This design was run with modified .lib files in place of the original ASAP7 PDK's. Gate delays, capacitances and power were changed (see the excerpt below), so these are not the results of the original ASAP7. The PDK's .lef, .gds and wire RC files are unchanged.

==> src/rtl/bumpy_move_if.sv <==
// Handshake bundle between the frame/collision path and the Bumpy move controller.
// master drives frame/collision/key inputs; slave is the controller producing the position.
interface bumpy_move_if;
    logic        startOfFrame;
    logic        collision;
    logic [3:0]  HitEdgeCode;
    logic        leftKey;
    logic        rightKey;
    logic        jumpKey;
    logic [10:0] topLeftX;
    logic [10:0] topLeftY;

    modport master (
        output startOfFrame, collision, HitEdgeCode, leftKey, rightKey, jumpKey,
        input  topLeftX, topLeftY
    );

    modport slave (
        input  startOfFrame, collision, HitEdgeCode, leftKey, rightKey, jumpKey,
        output topLeftX, topLeftY
    );
endinterface

==> src/rtl/bumpy_move_controller.sv <==
// Per-frame physics for the Bumpy character: gathers edge hits over a frame, then
// updates speeds (gravity, bounce, jump, keys) and the fixed-point top-left position.
module bumpy_move_controller #(
    parameter int INITIAL_X    = 280,
    parameter int INITIAL_Y    = 185,
    parameter int FP_SHIFT     = 6,
    parameter int X_SPEED      = 128,
    parameter int GRAVITY      = 8,
    parameter int MAX_Y_SPEED  = 512,
    parameter int BOUNCE_SPEED = 320,
    parameter int JUMP_SPEED   = 512,
    parameter int SCREEN_W     = 640,
    parameter int SCREEN_H     = 480,
    parameter int OBJECT_W     = 32,
    parameter int OBJECT_H     = 32
) (
    input  logic         clk,
    input  logic         resetN,
    bumpy_move_if.slave  bus
);

    localparam logic signed [17:0] X_INIT = 18'(INITIAL_X << FP_SHIFT);
    localparam logic signed [17:0] Y_INIT = 18'(INITIAL_Y << FP_SHIFT);
    localparam logic signed [17:0] X_MAX  = 18'((SCREEN_W - OBJECT_W) << FP_SHIFT);
    localparam logic signed [17:0] Y_MAX  = 18'((SCREEN_H - OBJECT_H) << FP_SHIFT);
    localparam logic signed [11:0] VX     = 12'(X_SPEED);
    localparam logic signed [11:0] GRAV   = 12'(GRAVITY);
    localparam logic signed [11:0] VY_MAX = 12'(MAX_Y_SPEED);
    localparam logic signed [11:0] V_BNC  = 12'(BOUNCE_SPEED);
    localparam logic signed [11:0] V_JMP  = 12'(JUMP_SPEED);

    // Edge bit positions inside HitEdgeCode.
    localparam int E_BOTTOM = 0;
    localparam int E_RIGHT  = 1;
    localparam int E_TOP    = 2;
    localparam int E_LEFT   = 3;

    typedef enum logic [1:0] {ACCUM, SPEED, POS} state_t;

    state_t             state_q, state_d;
    logic signed [17:0] x_q, x_d, y_q, y_d;
    logic signed [11:0] vx_q, vx_d, vy_q, vy_d;
    logic [3:0]         hit_acc_q, hit_acc_d;
    logic [3:0]         frame_hits_q, frame_hits_d;
    logic               pend_bottom_q, pend_bottom_d;

    logic signed [11:0] vx_n, vy_n;
    logic signed [17:0] x_sum, y_sum;

    always_comb begin
        // NOTE: every comb output and temporary gets a default first so no path infers a latch.
        state_d       = state_q;
        x_d           = x_q;
        y_d           = y_q;
        vx_d          = vx_q;
        vy_d          = vy_q;
        hit_acc_d     = hit_acc_q;
        frame_hits_d  = frame_hits_q;
        pend_bottom_d = pend_bottom_q;
        vx_n          = '0;
        vy_n          = '0;
        x_sum         = '0;
        y_sum         = '0;

        // A collision coincident with the frame pulse opens the new frame's accumulator.
        if (state_q == ACCUM && bus.startOfFrame) begin
            frame_hits_d = hit_acc_q;
            hit_acc_d    = bus.collision ? bus.HitEdgeCode : 4'b0000;
        end else if (bus.collision) begin
            hit_acc_d = hit_acc_q | bus.HitEdgeCode;
        end

        case (state_q)
            ACCUM: begin
                if (bus.startOfFrame) state_d = SPEED;
            end

            SPEED: begin
                vy_n = vy_q + GRAV;
                if (vy_n > VY_MAX) vy_n = VY_MAX;
                if ((frame_hits_q[E_BOTTOM] || pend_bottom_q) && !vy_n[11])
                    vy_n = bus.jumpKey ? -V_JMP : -V_BNC;
                if (frame_hits_q[E_TOP] && vy_n[11]) vy_n = '0;

                unique case ({bus.leftKey, bus.rightKey})
                    2'b10:   vx_n = -VX;
                    2'b01:   vx_n = VX;
                    default: vx_n = '0;
                endcase
                if (frame_hits_q[E_LEFT] && vx_n[11]) vx_n = '0;
                if (frame_hits_q[E_RIGHT] && vx_n > 12'sd0) vx_n = '0;

                vx_d          = vx_n;
                vy_d          = vy_n;
                pend_bottom_d = 1'b0;
                state_d       = POS;
            end

            POS: begin
                x_sum = x_q + $signed({{6{vx_q[11]}}, vx_q});
                y_sum = y_q + $signed({{6{vy_q[11]}}, vy_q});

                if (x_sum < 18'sd0)      x_d = '0;
                else if (x_sum > X_MAX)  x_d = X_MAX;
                else                     x_d = x_sum;

                // Landing on the floor is remembered as a bottom hit for the next frame.
                if (y_sum < 18'sd0) begin
                    y_d  = '0;
                    vy_d = '0;
                end else if (y_sum >= Y_MAX) begin
                    y_d           = Y_MAX;
                    pend_bottom_d = 1'b1;
                end else begin
                    y_d = y_sum;
                end
                state_d = ACCUM;
            end

            default: state_d = ACCUM;
        endcase
    end

    // NOTE: only a handful of scalar registers here, so all of them take the async reset.
    always_ff @(posedge clk or negedge resetN) begin
        if (!resetN) begin
            state_q       <= ACCUM;
            x_q           <= X_INIT;
            y_q           <= Y_INIT;
            vx_q          <= '0;
            vy_q          <= '0;
            hit_acc_q     <= '0;
            frame_hits_q  <= '0;
            pend_bottom_q <= 1'b0;
        end else begin
            state_q       <= state_d;
            x_q           <= x_d;
            y_q           <= y_d;
            vx_q          <= vx_d;
            vy_q          <= vy_d;
            hit_acc_q     <= hit_acc_d;
            frame_hits_q  <= frame_hits_d;
            pend_bottom_q <= pend_bottom_d;
        end
    end

    assign bus.topLeftX = x_q[FP_SHIFT +: 11];
    assign bus.topLeftY = y_q[FP_SHIFT +: 11];

endmodule

==> src/flat_wrapper.sv <==
// flat-port wrapper written by rule: the top's interface ports become plain ports
module bumpy_move_controller_flat 
#(
    parameter int INITIAL_X    = 280,
    parameter int INITIAL_Y    = 185,
    parameter int FP_SHIFT     = 6,
    parameter int X_SPEED      = 128,
    parameter int GRAVITY      = 8,
    parameter int MAX_Y_SPEED  = 512,
    parameter int BOUNCE_SPEED = 320,
    parameter int JUMP_SPEED   = 512,
    parameter int SCREEN_W     = 640,
    parameter int SCREEN_H     = 480,
    parameter int OBJECT_W     = 32,
    parameter int OBJECT_H     = 32
)
  (clk, resetN, bus_startOfFrame, bus_collision, bus_HitEdgeCode, bus_leftKey, bus_rightKey, bus_jumpKey, bus_topLeftX, bus_topLeftY);
  bumpy_move_if bus_i ();
  input  logic clk;
  input  logic resetN;
  input wire logic [$bits(bus_i.startOfFrame)-1:0] bus_startOfFrame;
  input wire logic [$bits(bus_i.collision)-1:0] bus_collision;
  input wire logic [$bits(bus_i.HitEdgeCode)-1:0] bus_HitEdgeCode;
  input wire logic [$bits(bus_i.leftKey)-1:0] bus_leftKey;
  input wire logic [$bits(bus_i.rightKey)-1:0] bus_rightKey;
  input wire logic [$bits(bus_i.jumpKey)-1:0] bus_jumpKey;
  output wire logic [$bits(bus_i.topLeftX)-1:0] bus_topLeftX;
  output wire logic [$bits(bus_i.topLeftY)-1:0] bus_topLeftY;
  assign bus_i.startOfFrame = bus_startOfFrame;
  assign bus_i.collision = bus_collision;
  assign bus_i.HitEdgeCode = bus_HitEdgeCode;
  assign bus_i.leftKey = bus_leftKey;
  assign bus_i.rightKey = bus_rightKey;
  assign bus_i.jumpKey = bus_jumpKey;
  assign bus_topLeftX = bus_i.topLeftX;
  assign bus_topLeftY = bus_i.topLeftY;
  bumpy_move_controller #(.INITIAL_X(INITIAL_X), .INITIAL_Y(INITIAL_Y), .FP_SHIFT(FP_SHIFT), .X_SPEED(X_SPEED), .GRAVITY(GRAVITY), .MAX_Y_SPEED(MAX_Y_SPEED), .BOUNCE_SPEED(BOUNCE_SPEED), .JUMP_SPEED(JUMP_SPEED), .SCREEN_W(SCREEN_W), .SCREEN_H(SCREEN_H), .OBJECT_W(OBJECT_W), .OBJECT_H(OBJECT_H)) u_core (.clk(clk), .resetN(resetN), .bus(bus_i));
endmodule
==> config.mk <==
export PLATFORM = asap7
export DESIGN_NAME = bumpy_move_controller_flat
export DESIGN_NICKNAME = d
export VERILOG_FILES = /design/src/rtl/bumpy_move_if.sv /design/src/rtl/bumpy_move_controller.sv /design/src/flat_wrapper.sv
export SDC_FILE = /design/constraint.sdc
export NUM_CORES = 1
export LEC_CHECK = 0
export ABC_AREA = 0
export BC_NLDM_LIB_FILES = /design/modified/asap7sc7p5t_AO_RVT_FF_nldm_211120.lib /design/modified/asap7sc7p5t_INVBUF_RVT_FF_nldm_220122.lib /design/modified/asap7sc7p5t_OA_RVT_FF_nldm_211120.lib /design/modified/asap7sc7p5t_SIMPLE_RVT_FF_nldm_211120.lib /design/modified/asap7sc7p5t_SEQ_RVT_FF_nldm_220123.lib
export BUFFER_PORTS_ARGS = -buffer_cell BUFx4_ASAP7_75t_R
export CORE_ASPECT_RATIO = 1.4
export CORE_MARGIN = 1.5
export CORE_UTILIZATION = 60
export CORNER = BC
export DETAILED_ROUTE_END_ITERATION = 8
export GPL_TIMING_DRIVEN = 0
export PLACE_DENSITY = 0.91
export SLEW_MARGIN = 15
export SYNTH_ARGS = -nofsm -noshare
export SYNTH_HDL_FRONTEND = slang
export SYNTH_SLANG_ARGS = --single-unit
==> constraint.sdc <==
# times in ps, capacitances in fF
create_clock -name clk -period 300 [get_ports clk]
set_clock_uncertainty 10 [all_clocks]
set_input_delay 60 -clock clk [delete_from_list [all_inputs] [get_ports clk]]
set_output_delay 60 -clock clk [all_outputs]
set_load 1 [all_outputs]
==> asap7_excerpts/config.mk <==
# From asap7/config.mk (excerpt)
# The design's config.mk overrides what is set with ?=.
export DONT_USE_CELLS          = *x1p*_ASAP7* *xp*_ASAP7*
export DONT_USE_CELLS          += SDF* ICG*
export IO_PLACER_H             ?= M4
export IO_PLACER_V             ?= M5
export PLACE_DENSITY ?= 0.60
export MIN_ROUTING_LAYER       ?= M2
export MIN_CLK_ROUTING_LAYER   ?= M4
export MAX_ROUTING_LAYER       ?= M7
==> asap7_excerpts/tech.lef <==
# From asap7/lef/asap7_tech_1x_201209.lef (excerpt)
LAYER M2
  TYPE ROUTING ;
  DIRECTION HORIZONTAL ;
  WIDTH 0.018 ;
  PITCH 0.045 0.036 ;
END M2
LAYER M3
  TYPE ROUTING ;
  DIRECTION VERTICAL ;
  PITCH 0.036 ;
  WIDTH 0.018 ;
END M3
LAYER M4
  TYPE ROUTING ;
  DIRECTION HORIZONTAL ;
  PITCH 0.048 ;
  WIDTH 0.024 ;
END M4
LAYER M5
  TYPE ROUTING ;
  DIRECTION VERTICAL ;
  PITCH 0.048 ;
  WIDTH 0.024 ;
END M5
LAYER M6
  TYPE ROUTING ;
  DIRECTION HORIZONTAL ;
  PITCH 0.064 ;
  WIDTH 0.032 ;
END M6
LAYER M7
  TYPE ROUTING ;
  DIRECTION VERTICAL ;
  PITCH 0.064 ;
  WIDTH 0.032 ;
  TYPE ROUTING ;
  DIRECTION VERTICAL ;
END M7
# From asap7/lef/asap7sc7p5t_28_R_1x_220121a.lef (excerpt)
SITE asap7sc7p5t
  CLASS CORE ;
  SIZE 0.054 BY 0.270 ;
END asap7sc7p5t
==> asap7_excerpts/setRC.tcl <==
# From asap7/setRC.tcl (excerpt)
# Resistance in kohm and capacitance in fF, per um of wire. Final timing uses extracted values instead.
set_layer_rc -layer M2 -resistance 4.62311E-02 -capacitance 1.84542E-01
set_layer_rc -layer M3 -resistance 3.63251E-02 -capacitance 1.53955E-01
set_layer_rc -layer M4 -resistance 2.03083E-02 -capacitance 1.89434E-01
set_layer_rc -layer M5 -resistance 1.93005E-02 -capacitance 1.71593E-01
set_layer_rc -layer M6 -resistance 1.18619E-02 -capacitance 1.76146E-01
set_layer_rc -layer M7 -resistance 1.25311E-02 -capacitance 1.47030E-01
set_wire_rc -signal -resistance 3.23151E-02 -capacitance 1.73323E-01
set_wire_rc -clock -resistance 5.13971E-02 -capacitance 1.44549E-01
==> asap7_excerpts/modified/cells.lib <==
/* Modified .lib (not the original ASAP7 values) */
/* Excerpt of the modified library that the flow read. It holds, for a selection of cell families,
   the type with the most total area after synthesis (run 1). It also covers part of the worst setup
   path after layout (run 1). Some of that path's arcs have their delay table, with only the index
   points near the path's slews and loads. Of an arc's conditions, only those that set its delay on
   the path are kept. Further tables are examples, with their first few index points only. Units and
   nominal conditions, the same in each file, are given once. Everything else is left out. */
/* /design/modified/asap7sc7p5t_AO_RVT_FF_nldm_211120.lib (modified) */
library (asap7sc7p5t_AO_RVT_FF_nldm_211120) {
  delay_model : table_lookup;
  capacitive_load_unit (1,ff);
  leakage_power_unit : "1pW";
  time_unit : "1ps";
  voltage_unit : "1V";
  input_threshold_pct_fall : 50;
  input_threshold_pct_rise : 50;
  nom_voltage : 0.77;
  output_threshold_pct_fall : 50;
  output_threshold_pct_rise : 50;
  slew_lower_threshold_pct_fall : 10;
  slew_lower_threshold_pct_rise : 10;
  slew_upper_threshold_pct_fall : 90;
  slew_upper_threshold_pct_rise : 90;
  lu_table_template (delay_template_7x7_x1) {
    variable_1 : input_net_transition;
    variable_2 : total_output_net_capacitance;
  }
  cell (AO21x1_ASAP7_75t_R) {
    area : 0.08748;
    leakage_power () {
      value : 104.159;
    }
    pin (Y) {
      direction : output;
      function : "(A1 * A2) + (B)";
      timing () {
        related_pin : "A2";
        timing_sense : positive_unate;
        timing_type : combinational;
        cell_fall (delay_template_7x7_x1) {
          index_1 ("5, 10");
          index_2 ("0.72, 1.44, 2.88");
          values ( \
            "10.6812, 12.396, 15.3776", \
            "11.7669, 13.4751, 16.4472" \
          );
        }
      }
    }
    pin (A1) {
      direction : input;
      capacitance : 0.440206;
    }
    pin (A2) {
      direction : input;
      capacitance : 0.450263;
    }
    pin (B) {
      direction : input;
      capacitance : 0.450469;
    }
  }
}
/* /design/modified/asap7sc7p5t_INVBUF_RVT_FF_nldm_220122.lib (modified) */
library (asap7sc7p5t_INVBUF_RVT_FF_nldm_211120) {
  lu_table_template (delay_template_7x7_x1) {
    variable_1 : input_net_transition;
    variable_2 : total_output_net_capacitance;
  }
  power_lut_template (power_template_7x7_x1) {
    variable_1 : input_transition_time;
    variable_2 : total_output_net_capacitance;
  }
  cell (BUFx2_ASAP7_75t_R) {
    area : 0.0729;
    leakage_power () {
      value : 57.4059;
    }
    pin (Y) {
      direction : output;
      function : "A";
      timing () {
        related_pin : "A";
        timing_sense : positive_unate;
        timing_type : combinational;
        cell_fall (delay_template_7x7_x1) {
          index_1 ("5, 10, 20");
          index_2 ("2.88, 5.76");
          values ( \
            "13.2647, 16.5078", \
            "14.6583, 17.8766", \
            "17.3225, 20.5431" \
          );
        }
      }
      internal_power () {
        related_pin : "A";
        rise_power (power_template_7x7_x1) {
          index_1 ("5, 10");
          index_2 ("1.44, 2.88, 5.76");
          values ( \
            "0.191511, 0.200251, 0.209527", \
            "0.185779, 0.193389, 0.202219" \
          );
        }
      }
    }
    pin (A) {
      direction : input;
      capacitance : 0.380848;
    }
  }
  cell (INVx1_ASAP7_75t_R) {
    area : 0.04374;
    leakage_power () {
      value : 24.7883;
    }
    pin (Y) {
      direction : output;
      function : "!A";
      timing () {
        related_pin : "A";
        timing_sense : negative_unate;
        timing_type : combinational;
        cell_fall (delay_template_7x7_x1) {
          index_1 ("10, 20, 40, 80, 160");
          index_2 ("0.72, 1.44, 2.88");
          values ( \
            "3.72357, 5.00013, 7.16291", \
            "4.68808, 6.40093, 9.04611", \
            "5.89114, 8.20052, 11.7774", \
            "7.31184, 10.4107, 15.1332", \
            "8.84759, 12.9811, 19.3176" \
          );
        }
      }
    }
    pin (A) {
      direction : input;
      capacitance : 0.478601;
    }
  }
}
/* /design/modified/asap7sc7p5t_OA_RVT_FF_nldm_211120.lib (modified) */
library (asap7sc7p5t_OA_RVT_FF_nldm_211120) {
  lu_table_template (delay_template_7x7_x1) {
    variable_1 : input_net_transition;
    variable_2 : total_output_net_capacitance;
  }
  cell (OA21x2_ASAP7_75t_R) {
    area : 0.10206;
    leakage_power () {
      value : 120.761;
    }
    pin (Y) {
      direction : output;
      function : "(A1 * B) + (A2 * B)";
    }
    pin (A1) {
      direction : input;
      capacitance : 0.439033;
    }
    pin (A2) {
      direction : input;
      capacitance : 0.460428;
    }
    pin (B) {
      direction : input;
      capacitance : 0.451788;
    }
  }
  cell (OA31x2_ASAP7_75t_R) {
    area : 0.2187;
    pin (Y) {
      direction : output;
      function : "(A1 * B1) + (A2 * B1) + (A3 * B1)";
      timing () {
        related_pin : "A2";
        timing_sense : positive_unate;
        timing_type : combinational;
        cell_fall (delay_template_7x7_x1) {
          index_1 ("10, 20, 40");
          index_2 ("1.44, 2.88");
          values ( \
            "11.1841, 12.7476", \
            "12.5048, 14.0755", \
            "14.4649, 16.095" \
          );
        }
      }
    }
    pin (A1) {
      direction : input;
      capacitance : 0.69357;
    }
    pin (A2) {
      direction : input;
      capacitance : 0.696628;
    }
    pin (A3) {
      direction : input;
      capacitance : 0.82267;
    }
    pin (B1) {
      direction : input;
      capacitance : 0.394876;
    }
  }
}
/* /design/modified/asap7sc7p5t_SIMPLE_RVT_FF_nldm_211120.lib (modified) */
library (asap7sc7p5t_SIMPLE_RVT_FF_nldm_250407) {
  lu_table_template (delay_template_7x7) {
    variable_1 : input_net_transition;
    variable_2 : total_output_net_capacitance;
  }
  power_lut_template (power_template_7x7) {
    variable_1 : input_transition_time;
    variable_2 : total_output_net_capacitance;
  }
  cell (AND2x2_ASAP7_75t_R) {
    area : 0.08748;
    cell_leakage_power : 97.7868;
    leakage_power () {
      value : 97.7868;
    }
    pin (Y) {
      direction : output;
      function : "(A * B)";
      timing () {
        related_pin : "A";
        timing_sense : positive_unate;
        timing_type : combinational;
        cell_rise (delay_template_7x7) {
          index_1 ("5, 10, 20");
          index_2 ("1.44, 2.88, 5.76");
          values ( \
            "12.754, 14.9379, 18.7051", \
            "13.6053, 15.7871, 19.5493", \
            "15.1246, 17.318, 21.0913" \
          );
        }
      }
    }
    pin (A) {
      direction : input;
      capacitance : 0.390214;
    }
    pin (B) {
      direction : input;
      capacitance : 0.398138;
    }
  }
  cell (FAx1_ASAP7_75t_R) {
    area : 0.20412;
    pin (CON) {
      direction : output;
      function : "(!A * !B) + (!A * !CI) + (!B * !CI)";
      timing () {
        related_pin : "CI";
        timing_sense : negative_unate;
        timing_type : combinational;
        when : "(!A * B)";
        cell_rise (delay_template_7x7) {
          index_1 ("5, 10");
          index_2 ("2.88, 5.76");
          values ( \
            "22.6847, 36.2757", \
            "24.0541, 37.6885" \
          );
        }
      }
    }
    pin (SN) {
      direction : output;
      function : "(A * B * !CI) + (A * !B * CI) + (!A * B * CI) + (!A * !B * !CI)";
    }
    pin (A) {
      direction : input;
      capacitance : 1.4303;
    }
    pin (B) {
      direction : input;
      capacitance : 1.56939;
    }
    pin (CI) {
      direction : input;
      capacitance : 1.1559;
    }
  }
  cell (MAJx2_ASAP7_75t_R) {
    area : 0.13122;
    cell_leakage_power : 84.7251;
    leakage_power () {
      value : 84.7251;
    }
    pin (Y) {
      direction : output;
      function : "(A * B) + (A * C) + (B * C)";
    }
    pin (A) {
      direction : input;
      capacitance : 0.462062;
    }
    pin (B) {
      direction : input;
      capacitance : 0.87549;
    }
    pin (C) {
      direction : input;
      capacitance : 0.753942;
    }
  }
  cell (NAND2x1_ASAP7_75t_R) {
    area : 0.08748;
    cell_leakage_power : 65.7205;
    leakage_power () {
      value : 65.7205;
    }
    pin (Y) {
      direction : output;
      function : "(!A) + (!B)";
      timing () {
        related_pin : "A";
        timing_sense : negative_unate;
        timing_type : combinational;
        cell_rise (delay_template_7x7) {
          index_1 ("5, 10, 20");
          index_2 ("0.72, 1.44, 2.88");
          values ( \
            "6.66925, 8.39119, 11.7384", \
            "8.07882, 9.81105, 13.181", \
            "10.5731, 12.6342, 16.137" \
          );
        }
      }
    }
    pin (A) {
      direction : input;
      capacitance : 0.906343;
    }
    pin (B) {
      direction : input;
      capacitance : 0.907662;
    }
  }
  cell (NOR2x1_ASAP7_75t_R) {
    area : 0.08748;
    cell_leakage_power : 28.4412;
    leakage_power () {
      value : 28.4412;
    }
    pin (Y) {
      direction : output;
      function : "(!A * !B)";
      timing () {
        related_pin : "A";
        timing_sense : negative_unate;
        timing_type : combinational;
        cell_rise (delay_template_7x7) {
          index_1 ("10, 20, 40");
          index_2 ("1.44, 2.88");
          values ( \
            "10.4724, 14.3794", \
            "12.5188, 16.8601", \
            "15.3025, 20.4963" \
          );
        }
      }
    }
    pin (A) {
      direction : input;
      capacitance : 0.806186;
    }
    pin (B) {
      direction : input;
      capacitance : 0.817101;
    }
  }
  cell (OR2x2_ASAP7_75t_R) {
    area : 0.08748;
    cell_leakage_power : 116.411;
    leakage_power () {
      value : 116.411;
    }
    pin (Y) {
      direction : output;
      function : "(A) + (B)";
      timing () {
        related_pin : "A";
        timing_sense : positive_unate;
        timing_type : combinational;
        cell_rise (delay_template_7x7) {
          index_1 ("5, 10, 20");
          index_2 ("1.44, 2.88");
          values ( \
            "10.4271, 12.1465", \
            "11.5664, 13.2813", \
            "13.7137, 15.4286" \
          );
        }
      }
    }
    pin (A) {
      direction : input;
      capacitance : 0.516707;
    }
    pin (B) {
      direction : input;
      capacitance : 0.514838;
    }
  }
  cell (TIEHIx1_ASAP7_75t_R) {
    area : 0.04374;
    cell_leakage_power : 1.09835;
    leakage_power () {
      value : 1.09835;
    }
    pin (H) {
      direction : output;
      function : "1";
    }
  }
  cell (XNOR2x2_ASAP7_75t_R) {
    area : 0.16038;
    cell_leakage_power : 149.734;
    leakage_power () {
      value : 149.734;
    }
    pin (Y) {
      direction : output;
      function : "(A * B) + (!A * !B)";
      timing () {
        related_pin : "A";
        timing_sense : negative_unate;
        timing_type : combinational;
        when : "!B";
        cell_fall (delay_template_7x7) {
          index_1 ("20, 40, 80");
          index_2 ("1.44, 2.88, 5.76");
          values ( \
            "17.787, 19.4032, 22.0788", \
            "19.829, 21.4455, 24.116", \
            "22.6329, 24.246, 26.9246" \
          );
        }
      }
      internal_power () {
        related_pin : "B";
        rise_power (power_template_7x7) {
          index_1 ("5, 10");
          index_2 ("1.44, 2.88, 5.76");
          values ( \
            "1.33251, 1.35354, 1.37139", \
            "1.31978, 1.33955, 1.35849" \
          );
        }
      }
    }
    pin (A) {
      direction : input;
      capacitance : 0.930726;
    }
    pin (B) {
      direction : input;
      capacitance : 0.872332;
    }
  }
}
/* /design/modified/asap7sc7p5t_SEQ_RVT_FF_nldm_220123.lib (modified) */
library (asap7sc7p5t_SEQ_RVT_FF_nldm_220123) {
  lu_table_template (delay_template_7x7) {
    variable_1 : input_net_transition;
    variable_2 : total_output_net_capacitance;
  }
  power_lut_template (passive_power_template_7x1) {
    variable_1 : input_transition_time;
  }
  cell (DFFASRHQNx1_ASAP7_75t_R) {
    area : 0.37908;
    leakage_power () {
      value : 133.47;
    }
    pin (QN) {
      direction : output;
      function : "IQN";
      timing () {
        related_pin : "CLK";
        timing_sense : non_unate;
        timing_type : rising_edge;
        cell_fall (delay_template_7x7) {
          index_1 ("10, 20, 40");
          index_2 ("0.72, 1.44");
          values ( \
            "45.285, 49.9537", \
            "48.6196, 53.2809", \
            "53.5582, 58.2156" \
          );
        }
      }
    }
    pin (CLK) {
      direction : input;
      capacitance : 0.437742;
      internal_power () {
        when : "(!D * !RESETN * !SETN * !QN)";
        rise_power (passive_power_template_7x1) {
          index_1 ("5, 10");
          values ( \
            "0.250875, 0.247245" \
          );
        }
      }
    }
    pin (D) {
      direction : input;
      capacitance : 0.542383;
    }
    pin (RESETN) {
      direction : input;
      capacitance : 0.698531;
    }
    pin (SETN) {
      direction : input;
      capacitance : 1.01308;
    }
    ff (IQN,IQNN) {
      clear : "!SETN";
      clocked_on : "CLK";
      next_state : "!D";
      preset : "!RESETN";
    }
  }
}
The following results are with the modified .lib, not the original.
# Yosys cells after proc, flatten, opt, wreduce, memory -nomap -nowiden
# Cells that the tools add are included.
[word_totals] in_bits=11 wordCells=63 reg_bits=71 output_inout_bits=22
[classes] n_reduce_logical=12 addsub=3 bitwise_logic=1 eq_ne=8 n_mux=25 magnitude_cmp=6
[op_table] cell="2-to-1 mux 12 bit" n=10
[op_table] cell="2-to-1 mux 18 bit" n=4
[op_table] cell="case mux 12 bit (2 select lines)" n=2
[op_table] cell="adder 18 x 12 -> 18 bit" n=2
[op_table] cell="less-than comparator 18 x 1 -> 1 bit (second input constant)" n=2
[op_table] cell="greater-or-equal comparator 18 x 16 -> 1 bit (second input constant)" n=1
[op_table] cell="greater-than comparator 18 x 17 -> 1 bit (second input constant)" n=1
[op_table] cell="adder 12 x 5 -> 12 bit (second input constant)" n=1
[op_table] cell="greater-than comparator 12 x 1 -> 1 bit (second input constant)" n=1
[op_table] cell="greater-than comparator 12 x 11 -> 1 bit (second input constant)" n=1
[op_table] cell="2-to-1 mux 4 bit" n=3
[op_table] cell="2-to-1 mux 8 bit" n=1
[op_table] cell="logical AND 1 bit" n=5
[op_table] cell="== test 2 x 1 -> 1 bit (second input constant)" n=2
[op_table] cell="== test 2 bit (second input constant)" n=2
[op_table] cell="!= test 2 x 1 -> 1 bit (second input constant)" n=2
[op_table] cell="!= test 2 bit (second input constant)" n=2
[op_table] cell="OR 4 bit" n=1
[op_table] cell="case mux 2 bit (2 select lines)" n=1
[op_table] cell="nonzero test 2 bit" n=2
[op_table] cell="AND reduction 3 bit" n=1
[op_table] cell="logical NOT 2 bit" n=1
[op_table] cell="2-to-1 mux 1 bit" n=2
[op_table] cell="2-to-1 mux 2 bit" n=1
[op_table] cell="4 further kinds" n=4

# Depth between registers and ports, before layout
# Gate-level depths: netlist (run 1).
[logic_depth] word_depth=11 mapped_depth=12 depth_no_buf=11

# Least setup slack after synthesis (run 1)
# OpenSTA, ideal clock, no wires.
[synth_path] kind="register -> register" start="register u_core.x_q[7]" end="register u_core.x_q[10]" t_arrival_ps=200.4 path_buffers=1 stages_incl_launch_ff=13 setup_time_ps=17.4 slack_ps=72.2 required_ps=272.6 period_less_slack_ps=227.8 cell_sequence="DFFASRHQNx1 > BUFx2 > NOR2x1 > INVx1 > FAx1 > INVx1 > OA31x2 > AO21x1 > AOI211x1 > XNOR2x2 > AO21x1 > NOR2x1 > AO22x1"
[synth_between] elab_chain_len=4 word_cells_on_any_way=5 classes_between="1 x add/sub; 2 x order compare; 2 x mux"
[synth_lines] element="from (decl)" line="bumpy_move_controller.sv:41" source="logic signed [17:0] x_q, x_d, y_q, y_d;"
[synth_lines] element="from (signal assigned)" line="bumpy_move_controller.sv:128" source="x_q <= X_INIT;"
[synth_lines] element="from (signal assigned)" line="bumpy_move_controller.sv:137" source="x_q <= x_d;"
[synth_lines] element="adder 18 x 12 -> 18 bit *" line="bumpy_move_controller.sv:100" source="x_sum = x_q + $signed({{6{vx_q[11]}}, vx_q});"
[synth_lines] element="greater-than comparator 18 x 17 -> 1 bit" line="bumpy_move_controller.sv:104" source="else if (x_sum > X_MAX) x_d = X_MAX;"
[synth_lines] element="2-to-1 mux 18 bit" line="bumpy_move_controller.sv:104"
[synth_lines] element="2-to-1 mux 18 bit *" line="bumpy_move_controller.sv:103" source="if (x_sum < 18'sd0) x_d = '0;"
# Every way passes the cells marked *; elsewhere a longest branch is shown, timed or not.
# A chain may end at the register's enable or synchronous reset.

# Worst setup path after layout (run 1)
# Same ends and word-level chain as after synthesis.

# Use of the excerpt's cells after synthesis (run 1)
[synth_cells_by_type] cell_type="DFFASRHQNx1" n=43 area_um2=16.300
[synth_cells_by_type] cell_type="XNOR2x2" n=23 area_um2=3.689
[synth_cells_by_type] cell_type="BUFx2" n=44 area_um2=3.208
[synth_cells_by_type] cell_type="OA21x2" n=28 area_um2=2.858
[synth_cells_by_type] cell_type="AO21x1" n=27 area_um2=2.362
[synth_cells_by_type] cell_type="INVx1" n=53 area_um2=2.318
[synth_cells_by_type] cell_type="AND2x2" n=19 area_um2=1.662
[synth_cells_by_type] cell_type="NAND2x1" n=18 area_um2=1.575
[synth_cells_by_type] cell_type="OR2x2" n=16 area_um2=1.400
[synth_cells_by_type] cell_type="NOR2x1" n=12 area_um2=1.050
[synth_cells_by_type] cell_type="MAJx2" n=7 area_um2=0.919
[synth_cells_by_type] cell_type="OA31x2" n=3 area_um2=0.656
[synth_cells_by_type] cell_type="FAx1" n=1 area_um2=0.204
[synth_cells_by_type] cell_type="TIEHIx1" n=1 area_um2=0.044
[synth_cells_by_type] cell_type="other types (30)" n=119 area_um2=14.842
[synth_cells_by_type] cell_type="total" n=414 area_um2=53.086

# Cell delays on the worst setup path of the routed design (run 1)
# With extracted wires. A load is pins plus wire; the timer also models wire resistance, so a delay can differ from the table's value at that load.
[layout_path_start] kind="register -> register" launch_clock_arrival_ps=35.0
[layout_path_arcs] cell_type="DFFASRHQNx1" pins="CLK -> QN" edges="rise -> fall" wire_delay_in_ps=0.0 in_slew_ps=16.7 fanout=1 load_fF=0.45 cell_delay_ps=45.8 t_out_ps=80.7
[layout_path_arcs] cell_type="BUFx2" pins="A -> Y" edges="fall -> fall" wire_delay_in_ps=0.0 in_slew_ps=14.8 fanout=6 load_fF=4.52 cell_delay_ps=17.6 t_out_ps=98.3
[layout_path_arcs] cell_type="NOR2x1" pins="A -> Y" edges="fall -> rise" wire_delay_in_ps=0.3 in_slew_ps=13.0 fanout=3 load_fF=1.95 cell_delay_ps=12.5 t_out_ps=111.1
[layout_path_arcs] cell_type="INVx1" pins="A -> Y" edges="rise -> fall" wire_delay_in_ps=0.1 in_slew_ps=16.5 fanout=3 load_fF=2.40 cell_delay_ps=7.5 t_out_ps=118.7
[layout_path_arcs] cell_type="FAx1" pins="CI -> CON" edges="fall -> rise" wire_delay_in_ps=0.1 in_slew_ps=10.0 fanout=4 load_fF=3.11 cell_delay_ps=25.0 t_out_ps=143.8
[layout_path_arcs] cell_type="INVx1" pins="A -> Y" edges="rise -> fall" wire_delay_in_ps=0.2 in_slew_ps=46.8 fanout=2 load_fF=1.64 cell_delay_ps=9.0 t_out_ps=153.0
[layout_path_arcs] cell_type="OA31x2" pins="A2 -> Y" edges="fall -> fall" wire_delay_in_ps=0.1 in_slew_ps=11.7 fanout=2 load_fF=1.09 cell_delay_ps=11.0 t_out_ps=164.1
[layout_path_arcs] cell_type="AO21x1" pins="B -> Y" edges="fall -> fall" wire_delay_in_ps=0.1 in_slew_ps=5.4 fanout=3 load_fF=2.40 cell_delay_ps=15.5 t_out_ps=179.7
[layout_path_arcs] cell_type="AOI211x1" pins="A1 -> Y" edges="fall -> rise" wire_delay_in_ps=0.2 in_slew_ps=12.4 fanout=4 load_fF=3.45 cell_delay_ps=16.9 t_out_ps=196.8
[layout_path_arcs] cell_type="XNOR2x2" pins="A -> Y" edges="rise -> fall" wire_delay_in_ps=0.2 in_slew_ps=29.0 fanout=2 load_fF=1.48 cell_delay_ps=18.7 t_out_ps=215.7
[layout_path_arcs] cell_type="AO21x1" pins="A2 -> Y" edges="fall -> fall" wire_delay_in_ps=0.2 in_slew_ps=5.7 fanout=3 load_fF=2.33 cell_delay_ps=14.3 t_out_ps=230.1
[layout_path_arcs] cell_type="NOR2x1" pins="B -> Y" edges="fall -> rise" wire_delay_in_ps=0.2 in_slew_ps=12.0 fanout=5 load_fF=2.84 cell_delay_ps=14.0 t_out_ps=244.4
[layout_path_arcs] cell_type="AO22x1" pins="B2 -> Y" edges="rise -> rise" wire_delay_in_ps=0.8 in_slew_ps=22.0 fanout=1 load_fF=0.93 cell_delay_ps=16.0 t_out_ps=261.2
[layout_path_end] t_arrival_ps=261.3 required_ps=310.3 slack_ps=49.1

The following results are with the modified .lib, not the original.
==> flow_summary.yaml, run 1 <==
status:
  status: "completed"
worst_setup_path:
  cp_num_buf_inv: 3
  cp_slowest_stage_delay_ps: 46
  worstPathMaxFanout: 6
  worstPathArrival_ps: 261
  slowest_stage: "DFFASRHQNx1"
  path_delay_family: "compound AO/OA/AOI/OAI gates"
  path_class: "flop to flop"
  critPathLaunchType: "flop"
  cp.required_ps: 310
  crit_path_end_kind: "flop"
  crit_chain: "BUFx2 > NOR2x1 > INVx1 > FAx1 > INVx1 > OA31x2 > AO21x1 > AOI211x1 > XNOR2x2 > AO21x1 > NOR2x1 > AO22x1"
detailed_routing:
  wirelength_microns: 966
  ant_nets: 0
  first_pass_iters: 4
  drc: 0
  vias_per_cell: 6.64
  vias: 3816
  drt_iter0_markers: 65
  wl_per_cell_microns: 1.68
sta:
  max-slew-margin-rel: 0.784
  hold_viol_final: 0
  slew_viol_final: 0
  worst_pin_slew_ps: 69.1
  tns_ps: 0
  fin_crit_sh: 0.836
  finalSetupViolCount: 0
  finalCriticalPeriod_ps: 251
  fmax_mhz: 3990
  grt_setup_unrepaired: "false"
clock_tree:
  htreeDepth: 2
  cts_tree: "built"
  cts_buffer_depth: 2
  insertion_delay_ps: 35
  postCtsHoldBufs: 0
  cts.sinks: 43
  cts_resized: 0
  cts_root_buf: "BUFx4"
  cts_buffers: 5
  post-cts-setup-buffer-count: 0
  path_clk_slew_ps: 17
die:
  num_rows: 40
  die_area_sq_um: 155
  start_util: 0.623
  ios: 33
  dieWidth_microns: 10.9
  fp.dieH_microns: 14.1
  coreArea_sq_um: 85.1
final_layout:
  filler_cell_count: 456
  finalNonFillerCells: 575
  area_growth_pct: 16.1
  n_antenna_cell: 0
  drive_above_1_share: 0.418
  nets: 506
  finish.utilization: 0.724
power:
  irDropWorstVdd_mv: 5.29
  seq_power_share: 0.185
  total_power_mw: 1.30
  clkPwrFrac: 0.116
  combPwrFrac: 0.699
  sw_frac_of_total: 0.386
  p_switching_mw: 0.502
  leakagePower_nw: 32.4
  power_density_nw_per_um2: 21100
  intPower_mw: 0.798
job:
  maxCapViolations: 0
logic_synthesis:
  synth.area.top_cells: "DFFASRHQNx1, XNOR2x2, BUFx2, OA21x2, AO21x1"
  yosys.cell_count.top_type: "INVx1"
  syn_area_sq_um: 53.1
  synth_commonest_cells: "INVx1, BUFx2, DFFASRHQNx1, OA21x2, AO21x1"
  syn_inst: 414
  synth.top_cell.area_share: 0.307
  yosysUniqueCellTypes: 44
  yosysSeqAreaShare: 0.307
  synth_top_area_cell: "DFFASRHQNx1"
  ys_warn_count: 1
  synthFlopType: "DFFASRHQNx1"
  ys_seq_elements: 43
  postSynth.asyncResetShare: 1.00
  avgSynthCellArea_sq_um: 0.128
global_route:
  grt_pass1_vias: 3609
  gr-total-overflow: 0
  grtUsageTotal: 0.0783
  grt_max_degree: 44
  grt_pass1_wl_mm: 1.62
place:
  gp_congestion: 0.566
  dp.cells: 567
  portBuffers: 28
  dp_hpwl_microns: 743
min_path:
  hold_path.class: "input pin to async pin"
## through the flow
step | cell area [sq um] | hold slack, ps | setup slack [ps]
finish | 61.6 | 19.4 | 49.1
global route | 61.6 | 18.8 | 40.1
CTS | 61.6 | 18.9 | 51.1
detailed placement | 60.2 | 32.8 | 55.2
global placement | 60.2 | 32.9 | 56.1
floorplan | 55.1 | 19.3 | 72.2
## layout by cell type, fill, tap and decap left out, drive strengths merged, types with 2 or more instances in the layout
cell type   n
OA211       3
TIELO       4
MAJ         7
OAI22       8
OA22        3
OA31        3
AO21       27
AND2       20
NOR2       12
AO22       11
NAND2      18
OR4         8
OAI21      11
XOR2        3
AOI21       6
TIEHI      43
DFFASRHQN  43
AO32        4
OA21       28
AND5        2
AOI22       3
OR2        16
AND3       10
INV        54
BUF        86
AND4        3
OR3        17
OR5         5
AO211       6
XNOR2      24
AOI211      2
## registers in the layout (all words and copies together) (netlist names)
register	flops
u_core.hit_acc_q	4
u_core.vx_q	2
u_core.pend_bottom_q	1
u_core.state_q	2
u_core.y_q	12
u_core.frame_hits_q	4
u_core.x_q	9
u_core.vy_q	9
## kinds of logic (layout without fill, tap and decap cells)
logic type / after synthesis / count (layout) / synth area share
flops: 43 / 43 / 0.307
other cells: 2 / 47 / 0.00165
fa+ha+maj: 8 / 8 / 0.0211
simple gates: 112 / 112 / 0.196
xor+xnor: 27 / 27 / 0.0818
compound gates: 117 / 117 / 0.270
buf+inv: 105 / 141 / 0.122
## final timing paths
| kind | startpoint | endpoint | slack (ps) | cells past startpoint |
|---|---|---|---|---|
| worst max-delay path | u_core.x_q[7]$_DFFE_PN0P_ | u_core.x_q[10]$_DFFE_PN1P_ | 49 | 12 |
| worst min-delay path | resetN | u_core.y_q[3]$_DFFE_PN0P_ | 19 | 1 |
| worst max register to register | u_core.x_q[7]$_DFFE_PN0P_ | u_core.x_q[10]$_DFFE_PN1P_ | 49 | 12 |
| worst min register to register | u_core.hit_acc_q[3]$_DFFE_PN0P_ | u_core.frame_hits_q[3]$_DFFE_PN0P_ | 33 | 2 |
| max in group asynchronous | resetN | u_core.x_q[10]$_DFFE_PN1P_ | 220 | 1 |
| min in group clk | bus_HitEdgeCode[2] | u_core.hit_acc_q[2]$_DFFE_PN0P_ | 23 | 2 |
## power by group through the flow
stage               registers (mW)  logic (mW)  clock network (mW)
floorplan                    0.240       0.768                   0
global placement             0.243       0.891                   0
detailed placement           0.245       0.903                   0
CTS                          0.241       0.907               0.151
global route                 0.244       0.949               0.157
finish                       0.241       0.909               0.150
## layout make-up
type | count | area (sq um) | area share
Timing Repair Buffer | 28 | 2.86 | 0.0464
Tie cell | 47 | 2.06 | 0.0334
Tap cell | 80 | 2.33 | 0.0379
Buffer | 52 | 4.17 | 0.0677
Sequential cell | 43 | 16.3 | 0.264
Clock inverter | 2 | 0.437 | 0.00710
Inverter | 53 | 2.32 | 0.0376
Clock buffer | 6 | 0.948 | 0.0154
Multi-Input combinational cell | 264 | 30.2 | 0.490
## routing by layer
layer	wire length [microns]	up-vias	GRT usage
M5	22	0	0.0193
M7	0	-	0
M3	542	209	0.188
M6	0	0	0
M4	78	23	0.0203
M2	322	2094	0.147
M1	-	1490	-
(Power assumes the default switching activity.)
==> run 2, diff against run 1 <==
--- a/config.mk
+++ b/config.mk
@@ -10,11 +10,11 @@
 export BUFFER_PORTS_ARGS = -buffer_cell BUFx4_ASAP7_75t_R
 export CORE_ASPECT_RATIO = 1.4
 export CORE_MARGIN = 1.5
-export CORE_UTILIZATION = 60
+export CORE_UTILIZATION = 55
 export CORNER = BC
 export DETAILED_ROUTE_END_ITERATION = 8
 export GPL_TIMING_DRIVEN = 0
-export PLACE_DENSITY = 0.91
+export PLACE_DENSITY = 0.88
 export SLEW_MARGIN = 15
 export SYNTH_ARGS = -nofsm -noshare
 export SYNTH_HDL_FRONTEND = slang
==> constraint.sdc (replaced) <==
# times in ps, capacitances in fF
create_clock -name clk -period 220 [get_ports clk]
set_clock_uncertainty 10 [all_clocks]
set_input_delay 44 -clock clk [delete_from_list [all_inputs] [get_ports clk]]
set_output_delay 44 -clock clk [all_outputs]
set_load 1 [all_outputs]
The following results are with the modified .lib, not the original.
==> run 2 against run 1 <==
  * The run now ends with negative setup slack unresolved
  * Maximum frequency rose by 8.3%
  * Register-to-register slack worse by 61 ps
  * Worst hold slack got worse by 16 ps
  * Utilization decreased by 1.4 points
  * Die area increased by 6.9%
  * Total power up 55%
  * Flip-flop and latch count did not move
  * Global-route usage shrank 0.32 points
  * Largest cell class unchanged
  * Sequential power increased by 35%
==> flow_summary.yaml, run 2 (synthesis results as in run 1) <==
worst_setup_path:
  startpoint: "u_core.x_q[7]$_DFFE_PN0P_"
  crit_top_cell: "BUFx3"
  worstSetupPathDepth: 14
  cp.required_ps: 231
  critPathLaunchType: "flop"
  r2r_slack_ps: -12
  cp_slowest_stage_delay_ps: 46
  r2r-start: "u_core.x_q[7]$_DFFE_PN0P_"
  crit_path_end_kind: "flop"
  worstPathMaxFanout: 4
  ff2ff_path_depth: 14
  cp_num_buf_inv: 4
  crit_chain: "BUFx3 > NOR2x2 > INVx2 > FAx1 > BUFx3 > NOR2x1 > AO22x2 > XNOR2x2 > OA21x2 > AO211x2 > BUFx3 > AO211x2 > OR3x1 > OAI21x1"
  timing.rr.end: "u_core.x_q[7]$_DFFE_PN0P_"
  crit_path_end: "u_core.x_q[7]$_DFFE_PN0P_"
  path_delay_family: "compound AO/OA/AOI/OAI gates"
  slowest_stage: "DFFASRHQNx1"
  path_class: "flop to flop"
  worstPathArrival_ps: 243
sta:
  fin_ws_ps: -11.8
  finalSetupViolCount: 10
  hold_ws_ps: 3.25
  fmax_mhz: 4310
  slew_viol_final: 0
  max-slew-margin-rel: 0.670
  hold_viol_final: 0
  finalCriticalPeriod_ps: 232
  fin_crit_sh: 1.05
  tns_ps: -87.1
  worst_pin_slew_ps: 106
  grt_setup_unrepaired: "true"
die:
  die_area_sq_um: 165
  num_rows: 42
  fp.dieH_microns: 14.6
  coreArea_sq_um: 93.7
  ios: 33
  start_util: 0.567
  dieWidth_microns: 11.3
final_layout:
  n_antenna_cell: 0
  regMostFlops: "u_core.y_q"
  stdcell_area_sq_um: 66.5
  drive_above_1_share: 0.486
  finish.utilization: 0.709
  area_growth_pct: 25.2
  finalNonFillerCells: 621
  filler_cell_count: 454
  regArea_sq_um: 16.3
  multi_input_area_sq_um: 30.6
  final_cell_mix: "BUFx3, INVx1, DFFASRHQNx1, TIEHIx1, BUFx4"
  largest_reg_flops: 12
  nets: 548
  final_common_cell: "BUFx3"
  top_regs: "u_core.y_q: 12 flops, u_core.vy_q: 9 flops, u_core.x_q: 9 flops"
place:
  portBuffers: 28
  dp.cells: 571
  gp_congestion: 0.571
  post_dp_cell_area_sq_um: 60.6
  dp_hpwl_microns: 754
detailed_routing:
  wl_per_cell_microns: 1.74
  drt_iter0_markers: 84
  vias_per_cell: 6.56
  m2Wirelength_microns: 356
  wl_m4_microns: 82
  vias: 4071
  dr_wl_m3_microns: 608
  drc: 0
  wirelength_mm: 1.08
  routed.top_layer: "M5"
  first_pass_iters: 3
  ant_nets: 0
clock_tree:
  insertion_delay_ps: 36
  cts_buffer_depth: 2
  cts_tree: "built"
  cts_root_buf: "BUFx4"
  path_clk_slew_ps: 16
  htreeDepth: 2
  cts_buffers: 5
  cts.sinks: 43
global_route:
  gr-total-overflow: 0
  grt_max_degree: 44
  grtUsageTotal: 0.0751
  grt_pass1_vias: 3655
  grt_pass1_wl_mm: 1.64
min_path:
  hold_path.class: "input pin to async pin"
job:
  maxCapViolations: 0
status:
  violations: "negative setup slack"
  status: "finished with violations"
power:
  irDropWorstVdd_mv: 9.41
  leakagePower_nw: 36.7
  power_density_nw_per_um2: 30300
[run 2: cell types whose count changed in the layout (fill, tap and decap cells not counted), sizes merged]
| cell | change |
|---|---|
| BUF | +43 |
| CKINVDC | -1 |
[run 2: report_power, final]
| part | internal (mW) | switching (mW) |
|---|---|---|
| clock | 0.152 | 0.0926 |
| sequential | 0.292 | 0.0326 |
| combinational | 0.843 | 0.605 |
[run 2: worst min-delay path by stage]
| stage | slack (ps) | endpoint | depth (start not counted) |
|---|---|---|---|
| finish | 3 | u_core.y_q[7]$_DFFE_PN0P_ | 2 |
| global route | 5 | u_core.y_q[7]$_DFFE_PN0P_ | 2 |
| CTS | 7 | u_core.hit_acc_q[2]$_DFFE_PN0P_ | 2 |
| detailed placement | 33 | u_core.frame_hits_q[1]$_DFFE_PN0P_ | 2 |
| global placement | 33 | u_core.frame_hits_q[3]$_DFFE_PN0P_ | 2 |
| floorplan | 3 | u_core.x_q[10]$_DFFE_PN1P_ | 0 |
[run 2: stage by stage]
step	setup WS (ps)	total power [mW]
final	-11.8	2.02
after global routing	-16.4	2.08
after CTS	-12.3	1.89
after detailed placement	-19.0	1.57
after global placement	-15.9	1.56
after floorplan	-1.73	1.39
[run 2: area by class of cell]
type                    count  area share
plain buffers              49      0.0634
clock buffers               7      0.0208
clock inverters             1     0.00154
inverters                  53      0.0353
multi-input cells         264       0.461
flip-flops and latches     43       0.245
well taps                  84      0.0369
tie cells                  47      0.0309
repair buffers             73       0.105
[run 2: timing repair]
item | in CTS | in global routing
endpoints found under the hold margin | 1 | 0
endpoints found under the setup margin | 21 | 16
setup buffers | 19 | 24
cloned | 0 | 1
hold buffers | 1 | 0
pin swaps | 15 | 20
resized for setup | 8 | 22
[run 2: layer usage]
| layer | vias to the layer above | track usage |
|---|---|---|
| M7 | - | 0 |
| M6 | 0 | 0 |
| M5 | 0 | 0.0197 |
| M4 | 37 | 0.0168 |
| M3 | 225 | 0.174 |
| M2 | 2235 | 0.149 |
| M1 | 1574 | - |
==> run 3, diff against run 2 <==
--- a/config.mk
+++ b/config.mk
@@ -15,6 +15,7 @@
 export DETAILED_ROUTE_END_ITERATION = 8
 export GPL_TIMING_DRIVEN = 0
 export PLACE_DENSITY = 0.88
+export RECOVER_POWER = 50
 export SLEW_MARGIN = 15
 export SYNTH_ARGS = -nofsm -noshare
 export SYNTH_HDL_FRONTEND = slang
The following results are with the modified .lib, not the original.
==> run 3 against run 2 <==
  * The run still ends with negative setup slack unresolved
  * Total power hardly changed
  * Non-clock buffer count stayed put
  * Register-to-register slack hardly changed
  * First-iteration DRC count stayed put
  * Wire length stayed put
  * Sequential share of layout area hardly changed
  * Maximum frequency stayed put
  * Setup slack stayed put
  * Critical path depth stayed put
  * Clock power hardly changed
  * Largest cell class unchanged
==> flow_summary.yaml, run 3 (synthesis results as in run 1) <==
status:
  status: "finished with violations"
  violations: "negative setup slack"
die:
  start_util: 0.567
  ios: 33
  fp.dieH_microns: 14.6
  coreArea_sq_um: 93.7
  die_area_sq_um: 165
  dieWidth_microns: 11.3
  num_rows: 42
sta:
  fin_ws_ps: -11.8
  fmax_mhz: 4310
  grt_setup_unrepaired: "true"
  worst_pin_slew_ps: 144
  slew_viol_final: 0
  hold_viol_final: 0
  finalSetupViolCount: 10
  finalCriticalPeriod_ps: 232
  hold_ws_ps: 7.78
  max-slew-margin-rel: 0.550
  fin_crit_sh: 1.05
clock_tree:
  path_clk_slew_ps: 16
  cts_buffers: 5
  insertion_delay_ps: 36
  cts_root_buf: "BUFx4"
  cts_buffer_depth: 2
  cts.sinks: 43
  htreeDepth: 2
  cts_tree: "built"
place:
  gp_congestion: 0.571
  dpl_worst_slack_ps: -19.0
  dp_hpwl_microns: 754
  portBuffers: 28
  dp.cells: 571
detailed_routing:
  vias: 4071
  m2Wirelength_microns: 356
  wirelength_mm: 1.08
  first_pass_iters: 3
  ant_nets: 0
  drt_iter0_markers: 84
  wl_per_cell_microns: 1.74
  wl_m4_microns: 82
  dr_wl_m3_microns: 608
  vias_per_cell: 6.56
  drc: 0
final_layout:
  regMostFlops: "u_core.y_q"
  largest_reg_flops: 12
  top_regs: "u_core.y_q: 12 flops, u_core.vy_q: 9 flops, u_core.x_q: 9 flops"
  nets: 548
  final_cell_mix: "BUFx3, INVx1, DFFASRHQNx1, TIEHIx1, BUFx4"
  n_antenna_cell: 0
  area_growth_pct: 25.2
  drive_above_1_share: 0.486
  final_common_cell: "BUFx3"
  finish.utilization: 0.709
  finalNonFillerCells: 621
global_route:
  grt_max_degree: 44
  gr-total-overflow: 0
  grtUsageTotal: 0.0751
  grt_pass1_vias: 3655
  grt_pass1_wl_mm: 1.64
worst_setup_path:
  timing.rr.end: "u_core.x_q[7]$_DFFE_PN0P_"
  worstPathMaxFanout: 4
  cp.required_ps: 231
  worstPathArrival_ps: 243
  path_delay_family: "compound AO/OA/AOI/OAI gates"
  r2r_slack_ps: -12
  crit_top_cell: "BUFx3"
  ff2ff_path_depth: 14
  critPathLaunchType: "flop"
  slowest_stage: "DFFASRHQNx1"
  crit_chain: "BUFx3 > NOR2x2 > INVx2 > FAx1 > BUFx3 > NOR2x1 > AO22x2 > XNOR2x2 > OA21x2 > AO211x2 > BUFx3 > AO211x2 > OR3x1 > OAI21x1"
  cp_slowest_stage_delay_ps: 46
  path_class: "flop to flop"
  crit_path_end_kind: "flop"
  r2r-start: "u_core.x_q[7]$_DFFE_PN0P_"
  cp_num_buf_inv: 4
power:
  leakagePower_nw: 36.6
  power_density_nw_per_um2: 30400
  irDropWorstVdd_mv: 9.41
min_path:
  min_to: "u_core.hit_acc_q[2]$_DFFE_PN0P_"
  min_path_cells: 2
  hold_path.class: "input pin to flop"
  worstHoldStart: "bus_HitEdgeCode[2]"
job:
  maxCapViolations: 0
## run 3: cell types whose count changed in the layout (fill, tap and decap cells not counted)
cell | before | now
BUFx2 | 30 | 31
BUFx4 | 33 | 32
## run 3: timing repair
| action | in CTS | in global routing |
|---|---|---|
| hold buffers | 1 | 0 |
| cloned | 0 | 1 |
| endpoints found under the setup margin | 21 | 16 |
| setup buffers | 19 | 24 |
| gates resized for setup | 8 | 22 |
| pin swaps | 15 | 20 |
| hold endpoints to repair | 1 | 0 |
## run 3: worst max-delay path by stage
stage                                     startpoint                   endpoint  slack, ps  cells past startpoint
after floorplan           u_core.vx_q[7]$_DFFE_PN0P_  u_core.x_q[8]$_DFFE_PN0P_         -2                     12
after global placement     u_core.x_q[7]$_DFFE_PN0P_  u_core.x_q[9]$_DFFE_PN1P_        -16                     12
after detailed placement  u_core.vx_q[7]$_DFFE_PN0P_  u_core.x_q[9]$_DFFE_PN1P_        -19                     12
after CTS                  u_core.x_q[7]$_DFFE_PN0P_  u_core.x_q[9]$_DFFE_PN1P_        -12                     13
after global routing       u_core.x_q[7]$_DFFE_PN0P_  u_core.x_q[7]$_DFFE_PN0P_        -16                     14
final                      u_core.x_q[7]$_DFFE_PN0P_  u_core.x_q[7]$_DFFE_PN0P_        -12                     14
## run 3: layout make-up
class,count,area [sq um]
Inverter,53,2.35
Timing Repair Buffer,73,6.95
Clock inverter,1,0.102
Fill cell,454,27.3
Buffer,49,4.21
Multi-Input combinational cell,264,30.6
Clock buffer,7,1.39
Tie cell,47,2.06
Tap cell,84,2.45
Sequential cell,43,16.3
## run 3: worst reg2reg max path, stage by stage, from the launching register on
cell	delay, ps
DFFASRHQNx1	46
BUFx3	14
NOR2x2	8
INVx2	4
FAx1	23
BUFx3	17
NOR2x1	6
AO22x2	16
XNOR2x2	12
OA21x2	7
AO211x2	14
BUFx3	10
AO211x2	14
OR3x1	15
OAI21x1	3
## run 3: power by group
| part | internal (mW) | switching (mW) |
|---|---|---|
| logic | 0.842 | 0.605 |
| registers | 0.292 | 0.0326 |
| clock network | 0.152 | 0.0926 |
| total | 1.29 | 0.730 |
## run 3: metal layers
metal,share of wire,GRT usage,up-vias
M4,0.076,0.0168,37
M2,0.33,0.149,2235
M6,0,0,0
M7,0,0,-
M3,0.56,0.174,225
M5,0.029,0.0197,0
M1,-,-,1574
## run 3: per-stage QoR
step	total power [mW]	TNS (ps)	area, sq um
final	2.02	-87.1	66.4
after global routing	2.08	-138	66.4
after floorplan	1.39	-9.77	55.3
after CTS	1.89	-74.2	63.7
after global placement	1.56	-109	60.6
after detailed placement	1.57	-143	60.6
